File: src/rtl/jtag_pkg.sv
// Shared types and helpers for the JTAG scan sequencer: IEEE 1149.1 TAP
// state encoding, command opcodes, controller states and the TAP transition function.
package jtag_pkg;

  typedef enum logic [3:0] {
    TAP_EX2_DR = 4'h0,
    TAP_EX1_DR = 4'h1,
    TAP_SH_DR  = 4'h2,
    TAP_PAU_DR = 4'h3,
    TAP_SEL_IR = 4'h4,
    TAP_UPD_DR = 4'h5,
    TAP_CAP_DR = 4'h6,
    TAP_SEL_DR = 4'h7,
    TAP_EX2_IR = 4'h8,
    TAP_EX1_IR = 4'h9,
    TAP_SH_IR  = 4'hA,
    TAP_PAU_IR = 4'hB,
    TAP_RTI    = 4'hC,
    TAP_UPD_IR = 4'hD,
    TAP_CAP_IR = 4'hE,
    TAP_TLR    = 4'hF
  } tap_state_e;

  typedef enum logic [1:0] {
    OP_TAP_RESET = 2'd0,
    OP_SCAN_IR   = 2'd1,
    OP_SCAN_DR   = 2'd2,
    OP_IDLE_CYC  = 2'd3
  } jtag_op_e;

  typedef enum logic [2:0] {
    CTRL_WALK_RTI = 3'd0,
    CTRL_READY    = 3'd1,
    CTRL_NAV      = 3'd2,
    CTRL_SHIFT    = 3'd3,
    CTRL_EXIT     = 3'd4,
    CTRL_RUNIDLE  = 3'd5,
    CTRL_TLR_SEQ  = 3'd6,
    CTRL_RESP     = 3'd7
  } ctrl_state_e;

  // NAV tms sequences from RTI to Shift-xR, bit k is the k-th value driven.
  localparam logic [3:0] NAV_DR_TMS  = 4'b0001;
  localparam logic [1:0] NAV_DR_LAST = 2'd2;
  localparam logic [3:0] NAV_IR_TMS  = 4'b0011;
  localparam logic [1:0] NAV_IR_LAST = 2'd3;

  localparam int unsigned TLR_TMS_ONES = 5;

  function automatic tap_state_e tap_next(input tap_state_e cur, input logic tms);
    tap_state_e nxt;
    case (cur)
      TAP_TLR:    nxt = tms ? TAP_TLR    : TAP_RTI;
      TAP_RTI:    nxt = tms ? TAP_SEL_DR : TAP_RTI;
      TAP_SEL_DR: nxt = tms ? TAP_SEL_IR : TAP_CAP_DR;
      TAP_CAP_DR: nxt = tms ? TAP_EX1_DR : TAP_SH_DR;
      TAP_SH_DR:  nxt = tms ? TAP_EX1_DR : TAP_SH_DR;
      TAP_EX1_DR: nxt = tms ? TAP_UPD_DR : TAP_PAU_DR;
      TAP_PAU_DR: nxt = tms ? TAP_EX2_DR : TAP_PAU_DR;
      TAP_EX2_DR: nxt = tms ? TAP_UPD_DR : TAP_SH_DR;
      TAP_UPD_DR: nxt = tms ? TAP_SEL_DR : TAP_RTI;
      TAP_SEL_IR: nxt = tms ? TAP_TLR    : TAP_CAP_IR;
      TAP_CAP_IR: nxt = tms ? TAP_EX1_IR : TAP_SH_IR;
      TAP_SH_IR:  nxt = tms ? TAP_EX1_IR : TAP_SH_IR;
      TAP_EX1_IR: nxt = tms ? TAP_UPD_IR : TAP_PAU_IR;
      TAP_PAU_IR: nxt = tms ? TAP_EX2_IR : TAP_PAU_IR;
      TAP_EX2_IR: nxt = tms ? TAP_UPD_IR : TAP_SH_IR;
      TAP_UPD_IR: nxt = tms ? TAP_SEL_DR : TAP_RTI;
      default:    nxt = TAP_TLR;
    endcase
    return nxt;
  endfunction

endpackage

File: src/rtl/jtag_tap_mirror.sv
// Local copy of the target TAP state, advanced on every clock edge from
// the tms value the sequencer is currently driving.
module jtag_tap_mirror
  import jtag_pkg::*;
(
  input  logic       clk,
  input  logic       rst,
  input  logic       tms,
  output tap_state_e state
);

  tap_state_e state_q;
  tap_state_e state_d;

  // Next TAP state from the IEEE graph.
  always_comb begin
    state_d = tap_next(state_q, tms);
  end

  // TAP state register, reset to Test-Logic-Reset.
  always_ff @(posedge clk) begin
    if (rst) begin
      state_q <= TAP_TLR;
    end else begin
      state_q <= state_d;
    end
  end

  assign state = state_q;

endmodule

File: src/rtl/jtag_scan_ctrl.sv
// Master-side JTAG scan sequencer: takes scan/reset/idle commands, drives
// tms/tdi through the TAP graph and returns captured tdo words.
module jtag_scan_ctrl
  import jtag_pkg::*;
#(
  parameter int unsigned MAX_LEN = 32,
  parameter int unsigned LEN_W   = $clog2(MAX_LEN + 1)
) (
  input  logic               tck,
  input  logic               trst,
  input  logic               cmd_valid,
  output logic               cmd_ready,
  input  logic [1:0]         cmd_op,
  input  logic [LEN_W-1:0]   cmd_len,
  input  logic [MAX_LEN-1:0] cmd_data,
  output logic               rsp_valid,
  input  logic               rsp_ready,
  output logic [MAX_LEN-1:0] rsp_data,
  output logic               tms,
  output logic               tdi,
  input  logic               tdo,
  output logic [3:0]         tap_state
);

  localparam int unsigned IDX_W = (MAX_LEN > 1) ? $clog2(MAX_LEN) : 1;

  ctrl_state_e        state_q, state_d;
  logic [LEN_W-1:0]   cnt_q, cnt_d;
  logic [LEN_W-1:0]   len_q, len_d;
  logic [MAX_LEN-1:0] data_q, data_d;
  logic [MAX_LEN-1:0] cap_q, cap_d;
  logic [IDX_W-1:0]   cap_idx_q, cap_idx_d;
  logic               is_ir_q, is_ir_d;
  logic               tms_q, tms_d;
  logic               tdi_q, tdi_d;
  logic               cmd_ready_q, cmd_ready_d;
  logic               rsp_valid_q, rsp_valid_d;

  tap_state_e         tap_q;
  logic [LEN_W-1:0]   len_eff;
  logic [3:0]         nav_seq;
  logic [1:0]         nav_last;

  jtag_tap_mirror u_tap_mirror (
    .clk   (tck),
    .rst   (trst),
    .tms   (tms_q),
    .state (tap_q)
  );

  assign len_eff = (cmd_len > LEN_W'(MAX_LEN)) ? LEN_W'(MAX_LEN) : cmd_len;

  // Controller next-state, tms/tdi sequencing and tdo capture.
  always_comb begin
    state_d     = state_q;
    cnt_d       = cnt_q;
    len_d       = len_q;
    data_d      = data_q;
    is_ir_d     = is_ir_q;
    cap_d       = cap_q;
    cap_idx_d   = cap_idx_q;
    rsp_valid_d = rsp_valid_q;
    tms_d       = 1'b0;
    tdi_d       = 1'b0;
    nav_seq     = is_ir_q ? NAV_IR_TMS : NAV_DR_TMS;
    nav_last    = is_ir_q ? NAV_IR_LAST : NAV_DR_LAST;

    // tdo is stable from the target's negedge update while the mirror sits in Shift-xR.
    if ((tap_q == TAP_SH_DR) || (tap_q == TAP_SH_IR)) begin
      cap_d[cap_idx_q] = tdo;
      cap_idx_d        = cap_idx_q + IDX_W'(1);
    end else begin
      cap_idx_d = cap_idx_q;
    end

    case (state_q)
      CTRL_WALK_RTI: begin
        if (cnt_q == LEN_W'(0)) begin
          cnt_d = LEN_W'(1);
        end else begin
          cnt_d   = LEN_W'(0);
          state_d = CTRL_READY;
        end
      end
      CTRL_READY: begin
        if (cmd_valid) begin
          case (jtag_op_e'(cmd_op))
            OP_TAP_RESET: begin
              tms_d   = 1'b1;
              cnt_d   = LEN_W'(1);
              state_d = CTRL_TLR_SEQ;
            end
            OP_IDLE_CYC: begin
              len_d = len_eff;
              cnt_d = LEN_W'(0);
              if (len_eff == LEN_W'(0)) begin
                state_d = CTRL_READY;
              end else begin
                state_d = CTRL_RUNIDLE;
              end
            end
            OP_SCAN_IR, OP_SCAN_DR: begin
              len_d     = len_eff;
              data_d    = cmd_data;
              is_ir_d   = (jtag_op_e'(cmd_op) == OP_SCAN_IR);
              cap_d     = '0;
              cap_idx_d = IDX_W'(0);
              if (len_eff == LEN_W'(0)) begin
                rsp_valid_d = 1'b1;
                state_d     = CTRL_RESP;
              end else begin
                tms_d   = 1'b1;
                cnt_d   = LEN_W'(1);
                state_d = CTRL_NAV;
              end
            end
            default: state_d = CTRL_READY;
          endcase
        end else begin
          state_d = CTRL_READY;
        end
      end
      CTRL_NAV: begin
        tms_d = nav_seq[cnt_q[1:0]];
        if (cnt_q[1:0] == nav_last) begin
          cnt_d   = LEN_W'(0);
          state_d = CTRL_SHIFT;
        end else begin
          cnt_d = cnt_q + LEN_W'(1);
        end
      end
      CTRL_SHIFT: begin
        tdi_d  = data_q[0];
        data_d = data_q >> 1;
        if (cnt_q == (len_q - LEN_W'(1))) begin
          tms_d   = 1'b1;
          cnt_d   = LEN_W'(0);
          state_d = CTRL_EXIT;
        end else begin
          tms_d = 1'b0;
          cnt_d = cnt_q + LEN_W'(1);
        end
      end
      CTRL_EXIT: begin
        // Exit1 -> Update -> RTI, response raised on the edge that lands in RTI.
        if (cnt_q == LEN_W'(0)) begin
          tms_d = 1'b1;
          cnt_d = LEN_W'(1);
        end else if (cnt_q == LEN_W'(1)) begin
          tms_d = 1'b0;
          cnt_d = LEN_W'(2);
        end else begin
          tms_d       = 1'b0;
          cnt_d       = LEN_W'(0);
          rsp_valid_d = 1'b1;
          state_d     = CTRL_RESP;
        end
      end
      CTRL_RUNIDLE: begin
        if (cnt_q == len_q) begin
          cnt_d   = LEN_W'(0);
          state_d = CTRL_READY;
        end else begin
          cnt_d = cnt_q + LEN_W'(1);
        end
      end
      CTRL_TLR_SEQ: begin
        tms_d = (cnt_q < LEN_W'(TLR_TMS_ONES));
        if (cnt_q == LEN_W'(TLR_TMS_ONES + 1)) begin
          cnt_d   = LEN_W'(0);
          state_d = CTRL_READY;
        end else begin
          cnt_d = cnt_q + LEN_W'(1);
        end
      end
      CTRL_RESP: begin
        if (rsp_ready) begin
          rsp_valid_d = 1'b0;
          state_d     = CTRL_READY;
        end else begin
          rsp_valid_d = 1'b1;
        end
      end
      default: begin
        cnt_d   = LEN_W'(0);
        state_d = CTRL_WALK_RTI;
      end
    endcase

    cmd_ready_d = (state_d == CTRL_READY);
  end

  // Controller registers; trst discards any command in flight.
  always_ff @(posedge tck) begin
    if (trst) begin
      state_q     <= CTRL_WALK_RTI;
      cnt_q       <= LEN_W'(0);
      len_q       <= LEN_W'(0);
      data_q      <= '0;
      cap_q       <= '0;
      cap_idx_q   <= IDX_W'(0);
      is_ir_q     <= 1'b0;
      tms_q       <= 1'b1;
      tdi_q       <= 1'b0;
      cmd_ready_q <= 1'b0;
      rsp_valid_q <= 1'b0;
    end else begin
      state_q     <= state_d;
      cnt_q       <= cnt_d;
      len_q       <= len_d;
      data_q      <= data_d;
      cap_q       <= cap_d;
      cap_idx_q   <= cap_idx_d;
      is_ir_q     <= is_ir_d;
      tms_q       <= tms_d;
      tdi_q       <= tdi_d;
      cmd_ready_q <= cmd_ready_d;
      rsp_valid_q <= rsp_valid_d;
    end
  end

  assign cmd_ready = cmd_ready_q;
  assign rsp_valid = rsp_valid_q;
  assign rsp_data  = cap_q;
  assign tms       = tms_q;
  assign tdi       = tdi_q;
  assign tap_state = tap_q;

endmodule

File: config.mk
export PLATFORM = ihp-sg13g2
export DESIGN_NAME = jtag_scan_ctrl
export DESIGN_NICKNAME = d
export VERILOG_FILES = /design/src/rtl/jtag_pkg.sv /design/src/rtl/jtag_tap_mirror.sv /design/src/rtl/jtag_scan_ctrl.sv
export SDC_FILE = /design/constraint.sdc
export NUM_CORES = 1
export LEC_CHECK = 0
export BUFFER_PORTS_ARGS = -buffer_cell sg13g2_buf_2
export CORE_ASPECT_RATIO = 1.5
export CORE_UTILIZATION = 45
export CTS_CLUSTER_SIZE = 5
export DETAILED_ROUTE_END_ITERATION = 10
export PLACE_DENSITY_LB_ADDON = 0.05
export RECOVER_POWER = 25
export SLEW_MARGIN = 0
export SYNTH_ARGS = -nofsm -noshare
export SYNTH_HDL_FRONTEND = slang
export SYNTH_SLANG_ARGS = --single-unit
File: constraint.sdc
create_clock -name tck -period 1.6 [get_ports tck]
set_input_delay 0.4 -clock tck [delete_from_list [all_inputs] [get_ports tck]]
set_output_delay 0.4 -clock tck [all_outputs]
set_load 0.1 [all_outputs]
* Yosys cells after proc, flatten, opt, wreduce, memory -nomap -nowiden
Index checks and enable logic that the tools add are counted.
** Storage, ports and cells
- Bits of input ports :: 45
- Word-level logic and storage cells :: 148
- Register bits :: 93
** Cells by class
- Bitwise logic cells :: 1
- Order comparisons :: 5
- Multiplexer cells :: 69
- Equal/unequal tests :: 37
- Reduce and logical (&&, ||, !) cells :: 21
- Add/sub/neg operators :: 3
** Operators by type and width (count)
- 2-to-1 mux 32 bit :: 6
- one-hot mux 32 bit (2 select lines) :: 1
- one-hot mux 4 bit (12 select lines) :: 1
- 2-to-1 mux 3 bit :: 15
- 2-to-1 mux 6 bit :: 7
- one-hot mux 6 bit (7 select lines) :: 1
- bitwise mux 32 bit :: 1
- == test 4 bit (second input constant) :: 8
- one-hot mux 3 bit (8 select lines) :: 1
- 2-to-1 mux 5 bit :: 4
- 2-to-1 mux 2 bit :: 9
- one-hot mux 6 bit (3 select lines) :: 1
- == test 4 x 3 -> 1 bit (second input constant) :: 4
- 2-to-1 mux 1 bit :: 15
- == test 3 bit (second input constant) :: 4
- == test 6 bit :: 2
- zero test 6 bit :: 2
- AND reduction 3 bit :: 4
- inequality test 2 bit (second input constant) :: 5
- one-hot mux 3 bit (3 select lines) :: 1
- == test 4 x 2 -> 1 bit (second input constant) :: 2
- OR reduction 2 bit :: 4
- nonzero test 7 bit :: 1
- adder 6 x 1 -> 6 bit (second input constant) :: 1
- other kinds (32) :: 36

* Logic depth before layout (Yosys ltp)
Gate-level depths: netlist of run 1.
- Word-level depth :: 9
- Depth in mapped cells :: 9

* Hierarchy
A second synthesis of run 1 with hierarchy kept.
** Second synthesis, totals
- Cells, all modules :: 622
- Area total of the unflattened synthesis :: 9581.7 sq um
** Modules (own cells, without submodules)
- jtag_scan_ctrl :: times used 1, cells an instance 595, area an instance 9177.1 sq um
- jtag_tap_mirror :: times used 1, cells an instance 27, area an instance 404.6 sq um

* Worst setup path before layout of run 1
OpenSTA, ideal clock, no wires.
- Path kind :: register -> register
- Start point :: register u_tap_mirror.state_q[1], in the netlist u_tap_mirror.state[1]
- End point :: register cap_q[7], in the netlist rsp_data[7]
- Period minus slack after synthesis :: 1.483 ns
- Setup slack :: 0.117 ns
- Stages on the path, launching flop included :: 7
- Arrival :: 1.366 ns
- Data required time :: 1.483 ns
- Cells stage by stage :: dfrbpq_1 > inv_4 > nor4_2 > nand2b_2 > nor3_1 > mux2_1 > and2_1
** Between the ends
- Cells in the longest elaborated chain, start to end :: 6
- Elaborated cells on any way between the ends :: 7
- Those cells by class :: eq/ne (2); mux (4); reduce/logical (1)
** RTL lines
- start, declared :: line jtag_tap_mirror.sv:12 : tap_state_e state_q;
- start signal, assigned :: line jtag_tap_mirror.sv:25 : state_q <= state_d;
- == test 4 x 2 -> 1 bit / == test 4 bit (equally long branches) :: line jtag_scan_ctrl.sv:69 : if ((tap_q == TAP_SH_DR) || (tap_q == TAP_SH_IR)) begin
- logical OR 1 bit * :: line jtag_scan_ctrl.sv:69
- 2-to-1 mux 32 bit * :: line jtag_scan_ctrl.sv:69
- 2-to-1 mux 32 bit :: line jtag_scan_ctrl.sv:87 : case (jtag_op_e'(cmd_op))
- 2-to-1 mux 32 bit :: line jtag_scan_ctrl.sv:86 : if (cmd_valid) begin
- 2-to-1 mux 32 bit * :: line jtag_scan_ctrl.sv:76 : case (state_q)
- end signal, assigned :: line jtag_scan_ctrl.sv:212 : cap_q <= cap_d;
- end, declared :: line jtag_scan_ctrl.sv:31 : logic [MAX_LEN-1:0] cap_q, cap_d;
Mark *: on every way between the ends. The rest lies on a longest branch, timed or not.
A chain may end at the register's enable or synchronous reset.

* Worst setup path after layout of run 1
- Start point :: register state_q[2]
- End point :: register data_q[26]
** Between the ends
- Cells in the longest elaborated chain, start to end :: 3
- Elaborated cells on any way between the ends :: 7
- Those cells by class :: eq/ne (4); mux (1); reduce/logical (2)
** RTL lines
- start, declared :: line jtag_scan_ctrl.sv:27 : ctrl_state_e state_q, state_d;
- start signal, assigned :: line jtag_scan_ctrl.sv:208 : state_q <= state_d;
- == test 3 x 1 -> 1 bit / == test 3 x 2 -> 1 bit (equally long branches) :: line jtag_scan_ctrl.sv:76
- inequality test 2 bit (no line) / nonzero test 2 bit (equally long branches)
- AND reduction 3 bit (no line)
- end signal, assigned :: line jtag_scan_ctrl.sv:211 : data_q <= data_d;
- end, declared :: line jtag_scan_ctrl.sv:30 : logic [MAX_LEN-1:0] data_q, data_d;
Several ways; a longest one is shown, not always the timed one.

==> results.md, run 1 <==
* Worst-margin pin slew at 0.432 ns
* CTS clock-pin slew for the worst setup and hold paths at 0.03 ns
* Register area at 4560 um^2
* Row count at 47
* Layout cell share with drive strength beyond 1 at 0.117
* TAP cells at 0
* Worst hold path type: reg2reg
* Hold_ws at 0.280 ns
* Die Span Y at 216 um
* Fin. max-slew vios at 0
* Yosys top cell area share at 0.464
* GRT Util Overall at 0.0785
* Vias in the first global route at 4,827
* RSZ-0062 raised after global routing: false
* Clock latency on the worst-skew pair at 0.29 ns
* Power per cell area at 572 nW/um^2
* Count of cells resized by post-cts repair at 0
* DRC Markers at 0
* Largest stage delay on the critical path at 0.24 ns
* Largest net degree at the start of global routing at 17
* TNS Setup at 0 ns
* RePlAce Congestion at 0.495
* WP data required at 1.75 ns
* Layout overhead on the synthesized area at 21.0%
* Max Clk Rate at 0.708 GHz
* Mapped Cells at 634
* Synthesized flop and latch total at 93
* Post-placement cell count at 817
* Clock net sink count at 93
* Post-CTS Setup Bufs at 0
* Finish-stage setup viols at 0
* WL Metal4 at 750 um
* Crit Path Class: reg2reg
* Worst-path cell chain: nor2_2, and3_1, nand2b_1, buf_4, buf_1, mux2_1, nor2_1, nor3_1
* Ant diodes at 0
* H-tree Lvls at 4
* Die width at 156 um
* Die area at 33,600 um^2
* CP Capture Type: register
* Crit path DAT at 1.56 ns
* Count of different cell masters after synthesis at 37
* DRT iter0 DRCs at 301
* Drt pass-1 iters at 4
* Final period utilization at 0.883
* CP max FO at 8
* PortBufs at 84
* Routed Metal2 length at 10,300 um
* Routed WL per cell at 22.3 um
* CP Launch Type: register
* Boundary Pins at 85
* Slew HR at 0.828
* CTS tree: done
* Syn Area/Cell at 15.5 um^2
* Tmin final at 1.41 ns
* Util after Layout at 0.557
* Max clock buf depth at 2
* Delay-heaviest family, CP: simple AND/OR/NAND/NOR gates
* Max-fanout violation count at 1
* Initial antenna violation count at 0
* Synthesized area at 9810 um^2
* Synthesis Warnings at 1
* Slowest-stage cell, CP: dfrbpq_1
* Violated checks: max-fanout violations
* Cts hold-fix bufs at 0
* Vias at 4,744
* Initial Util at 0.460
* Outcome: finished, violations left
* Pre-CTS setup slack at 0.0892 ns
* Metal3 WL at 7630 um
* Final hold vios at 0
* Vias/cell at 5.67
* Finished Layout Cells at 837
* Buf+Inv Stages, Crit Path at 2
* Core area at 21,300 um^2
* Final nets at 881
* Placed Area at 11,200 um^2
* Fill count at 1,251
* VDD IR max at 5.42 mV
* Seq/Total Area, Yosys at 0.464
* Overall power at 6.79 mW
* Total clock buffers created by CTS at 17
* Maxcap violations at 0
* Total grt overflow at 0
* Area taken by multi-input logic gates at 4570 um^2
* Clk_skew at 0.00538 ns
* Detail Route Antenna Nets at 0
* Post-route cell area at 11,900 um^2
* P_leak at 639 nW
* DP Wirelength at 14,800 um
* Setup WS post-layout at 0.187 ns
* Wire length of the first global-routing pass at 30,200 um
* Area contributors post-synth: dfrbpq_1, nor2_1, mux2_1
* Root buffer cell: buf_8
* Total Wirelength at 18,700 um
* Leading area contributor after synthesis: dfrbpq_1
-- worst paths after layout --
kind              startpoint         end  slack, ns  cells past startpoint
setup / recovery  state_q[2]  data_q[26]       0.19                      8
hold / removal     data_q[0]         tdi       0.28                      1
setup reg to reg  state_q[2]  data_q[26]       0.19                      8
hold reg to reg    data_q[0]         tdi       0.28                      1
-- Yosys cell counts, drive strengths merged --
cell type  instances
nor2             111
dfrbpq            93
nand2             62
buf               56
o21ai             55
a21oi             54
nor3              47
mux2              35
inv               17
nand2b            12
nand3             12
xnor2             11
and2               9
a221oi             7
nand3b             7
a21o               6
a22oi              6
nor2b              6
nor4               6
or2                6
nand4              4
xor2               4
and3               3
or3                2
and4               1
or4                1
tiehi              1
-- per-layer routing --
layer	global-route usage	part of all wire	vias to the layer above
Metal5	0	0	-
Metal4	0.000956	0.040	0
Metal3	0.115	0.41	120
Metal2	0.210	0.55	2099
Metal1	-	-	2525
-- placed cells by master, fill, tap and decap left out, types with 4 or more instances in the layout --
| cell | synthesis | routed |
|---|---|---|
| buf_1 | 23 | 83 |
| nor2_1 | 110 | 110 |
| nand4_1 | 4 | 4 |
| tiehi | 1 | 93 |
| buf_16 | 0 | 16 |
| dfrbpq_1 | 93 | 93 |
| a22oi_1 | 6 | 6 |
| nand3_1 | 12 | 12 |
| buf_2 | 19 | 61 |
| a21o_1 | 6 | 6 |
| xor2_1 | 4 | 4 |
| nor2b_1 | 6 | 6 |
| a221oi_1 | 7 | 7 |
| and2_1 | 9 | 9 |
| nand2b_1 | 11 | 11 |
| inv_1 | 16 | 19 |
| xnor2_1 | 11 | 11 |
| nor3_1 | 45 | 45 |
| o21ai_1 | 55 | 55 |
| mux2_1 | 35 | 35 |
| nor4_2 | 4 | 4 |
| nand2_1 | 56 | 56 |
| a21oi_1 | 52 | 52 |
| nand3b_1 | 7 | 7 |
| nand2_2 | 6 | 6 |
| or2_1 | 6 | 6 |
-- worst reg2reg max path: stages (launching register included) --
cell,delay [ns]
dfrbpq_1,0.24
nor2_2,0.12
and3_1,0.21
nand2b_1,0.08
buf_4,0.11
buf_1,0.19
mux2_1,0.18
nor2_1,0.03
nor3_1,0.10
-- cells by family after synthesis --
kind of cell / after synthesis / synth area share
and+or+nand+nor: 289 / 0.252
muxes: 35 / 0.0647
buffers and inverters: 73 / 0.0699
AOI/OAI and AO/OA: 128 / 0.127
xor gates and xnor gates: 15 / 0.0222
other: 1 / 0.000740
DFF: 93 / 0.464
-- sequential cells by signal, summed over array words and instances, names as in the netlist --
name	count
is_ir_q	1
u_tap_mirror.state	4
len_q	6
cap_idx_q	5
rsp_data	32
tdi	1
data_q	32
cmd_ready	1
state_q	3
tms	1
cnt_q	6
rsp_valid	1
-- layout make-up --
class | instances | share of cell area
Clock inverter | 3 | 0.00137
Timing Repair Buffer | 147 | 0.103
Inverter | 17 | 0.00825
Multi-Input combinational cell | 467 | 0.384
Clock buffer | 17 | 0.0631
Sequential cell | 93 | 0.384
Tie cell | 93 | 0.0568
-- report_power, final --
group	switching, mW	internal, mW
clock	0.702	1.50
sequential	0.0964	3.39
combinational	0.690	0.407
total	1.49	5.30
No activity file was read; power rests on OpenSTA's default activity.
==> run 2: changes to the inputs <==
ABC_AREA = 1   (was default)
RECOVER_POWER = 50   (was 25)
==> run 2 against run 1 <==
- the flow still finishes with violations (max-fanout violations)
- fmax down 2.1%
- first-iteration DRC count fell by 9.0%
- count of clock-buffer cells in the layout is the same
- via count fell by 1.3%
- largest cell class is now sequential cells
==> results.md, run 2 <==
* Post-CTS Setup Bufs at 0 (unchanged)
* Final nets at 881 (unchanged)
* RSZ-0062 raised after global routing: false
* Layout overhead on the synthesized area at 20.3%
* Final period utilization at 0.902 (+0.0188)
* Violated checks: max-fanout violations
* R2r setup slk at 0.16 ns (-0.03 ns)
* Post-route cell area at 11,600 um^2 (-2.2%)
* DP Wirelength at 14,900 um (+0.54%)
* Tmin final at 1.44 ns (+0.0300 ns)
* Vias in the first global route at 4,676 (-3.1%)
* Detail Route Antenna Nets at 0 (unchanged)
* GRT busiest layer: Metal2
* Total Wirelength at 18,500 um (-0.95%)
* GRT Util Overall at 0.0782 (-0.000339)
* CTS clock-pin slew for the worst setup and hold paths at 0.03 ns (about the same)
* Total clock buffers created by CTS at 17 (unchanged)
* TNS Setup at 0 ns (unchanged)
* Metal4 global-route usage at 0.00305 (+0.00209)
* Die area at 33,100 um^2 (-1.3%)
* Vias at 4,680 (-1.3%)
* Max clock buf depth at 2 (unchanged)
* Ant diodes at 0 (unchanged)
* Max-fanout violation count at 1 (unchanged)
* CP Launch Type: register
* Seq/Total Area, Yosys at 0.472 (+0.00759)
* Worst-margin pin slew at 0.431 ns (-0.000571 ns)
* Initial Util at 0.457 (-0.00375)
* Placed Area at 11,000 um^2 (-1.6%)
* Area contributors post-synth: dfrbpq_1, a21oi_1, nor3_1
* Outcome: finished, violations left
* Syn Area/Cell at 15.4 um^2 (-0.35%)
* Yosys top cell area share at 0.472 (+0.00759)
* Hold Startpoint: rsp_data[1]
* Power per cell area at 613 nW/um^2 (+7.3%)
* Finish-stage setup viols at 0 (unchanged)
* Maxcap violations at 0 (unchanged)
* Row count at 47 (unchanged)
* Synthesized area at 9660 um^2 (-1.6%)
* DRT iter0 DRCs at 274 (-9.0%)
* Layout cell share with drive strength beyond 1 at 0.164 (+0.0466)
* Clk_skew at 0.00606 ns (+0.000679 ns)
* Vias/cell at 5.59 (-1.3%)
* Leading area contributor after synthesis: dfrbpq_1
* Worst hold path type: reg2reg
* Slew HR at 0.828 (about the same)
* Synthesized flop and latch total at 93 (unchanged)
* Fill count at 1,232 (-1.5%)
* VDD IR max at 5.98 mV (+10%)
* Clock latency on the worst-skew pair at 0.30 ns (about the same)
* Post-synth top cells: dfrbpq_1, a21oi_1, nor3_1, nor2_1, o21ai_1
* Core area at 21,100 um^2 (-0.80%)
* Initial antenna violation count at 0 (unchanged)
* Count of different cell masters after synthesis at 35 (-5.4%)
* Cts hold-fix bufs at 0 (unchanged)
* P_leak at 648 nW (+1.4%)
* Clock net sink count at 93 (unchanged)
* Most numerous cell in the Yosys netlist: dfrbpq_1
* Boundary Pins at 85 (unchanged)
* PortBufs at 84 (unchanged)
* Max Clk Rate at 0.693 GHz (-2.1%)
* Crit path DAT at 1.62 ns (+0.06 ns)
* Die Span Y at 214 um (-0.68%)
* Die width at 155 um (-0.63%)
* Root buffer cell: buf_8
* Routed WL per cell at 22.1 um (-0.95%)
* Total grt overflow at 0 (unchanged)
* RePlAce Congestion at 0.486 (-1.8%)
* Largest net degree at the start of global routing at 17 (unchanged)
* Reg2reg start: state_q[0]
* Overall power at 7.13 mW (+5.0%)
* Metal2 Use GR at 0.215 (+0.00496)
* Main flop type after synthesis: dfrbpq_1
* DRC Markers at 0 (unchanged)
* Grt Metal3 use at 0.108 (-0.00625)
* CP Capture Type: register
* Mapped Cells at 626 (-1.3%)
* CTS tree: done
* WP data required at 1.78 ns (+0.03 ns)
* TAP cells at 0 (unchanged)
* CP max FO at 8 (unchanged)
* Count of cells resized by post-cts repair at 0 (unchanged)
* Crit path from: state_q[0]
* H-tree Lvls at 4 (unchanged)
* Wire length of the first global-routing pass at 29,200 um (-3.4%)
* Crit Path Class: reg2reg
* Final hold vios at 0 (unchanged)
* Synthesis Warnings at 1 (unchanged)
* Drt pass-1 iters at 4 (unchanged)
* Fin. max-slew vios at 0 (unchanged)
* Most frequent cells in the layout: dfrbpq_1, tiehi, buf_1
[run 2: changes by cell type in the layout (fill, tap and decap cells not counted), moves of 26 or more]
cell     before  now
a21oi_2       2   29
inv_1        19   45
mux2_1       35    0
nor2b_1       6   48
a21oi_1      52   80
nor2_1      110   54
[run 2: logic make-up (layout without fill, tap and decap cells)]
logic type,count (synthesis),after routing,share of synthesized area
compound gates,166,166,0.174
xor+xnor,10,10,0.0150
buf+inv,83,202,0.0847
flops,93,93,0.472
other cells,1,93,0.000752
simple gates,273,273,0.253
[run 2: layer usage]
layer   share of wire  wire length, um  vias up
Metal5              0                0        -
Metal4          0.038              703        0
Metal3           0.40             7390       97
Metal2           0.56            10400     2086
Metal1              -                -     2497
[run 2: report_power, final]
group | internal (mW) | switching, mW | total (mW)
clock | 1.50 | 0.719 | 2.22
sequential | 3.51 | 0.154 | 3.66
combinational | 0.398 | 0.843 | 1.24
total | 5.41 | 1.72 | 7.13
[run 2: area by class of cell]
type	count	area, um^2	share of cell area
Sequential cell	93	4560	0.392
Multi-Input combinational cell	449	4240	0.365
Timing Repair Buffer	129	1040	0.0898
Clock buffer	17	749	0.0645
Tie cell	93	675	0.0581
Inverter	53	337	0.0291
Clock inverter	3	16.3	0.00141
[run 2: metrics by stage]
| step | hold WS (ns) | cells | util | setup WS (ns) |
|---|---|---|---|---|
| 6_report | 0.280 | 837 | 0.549 | 0.157 |
| 5_1_grt | 0.279 | 837 | 0.549 | 0.0463 |
| 4_1_cts | 0.278 | 837 | 0.555 | 0.172 |
| 3_5_place_dp | 0.277 | 817 | 0.519 | 0.107 |
| 3_3_place_gp | 0.278 | 817 | 0.519 | 0.135 |
| 2_1_floorplan | 0.266 | 718 | - | 0.229 |
[run 2: path summary, 6_finish.rpt]
check / cells after the start / to
max: 12 / data_q[18]
max reg2reg: 12 / data_q[18]
min reg2reg: 2 / rsp_data[1]
min: 2 / rsp_data[1]
[run 2: critical path: stages, from the launching register on]
cell and delay (ns):
dfrbpq_1 0.23, inv_4 0.04, nor2_2 0.05, inv_1 0.05, nor2_2 0.09, nand2_2 0.11
nor2_2 0.13, nor2_1 0.14, inv_8 0.06, buf_4 0.11, buf_2 0.14, buf_1 0.12
a21oi_2 0.06
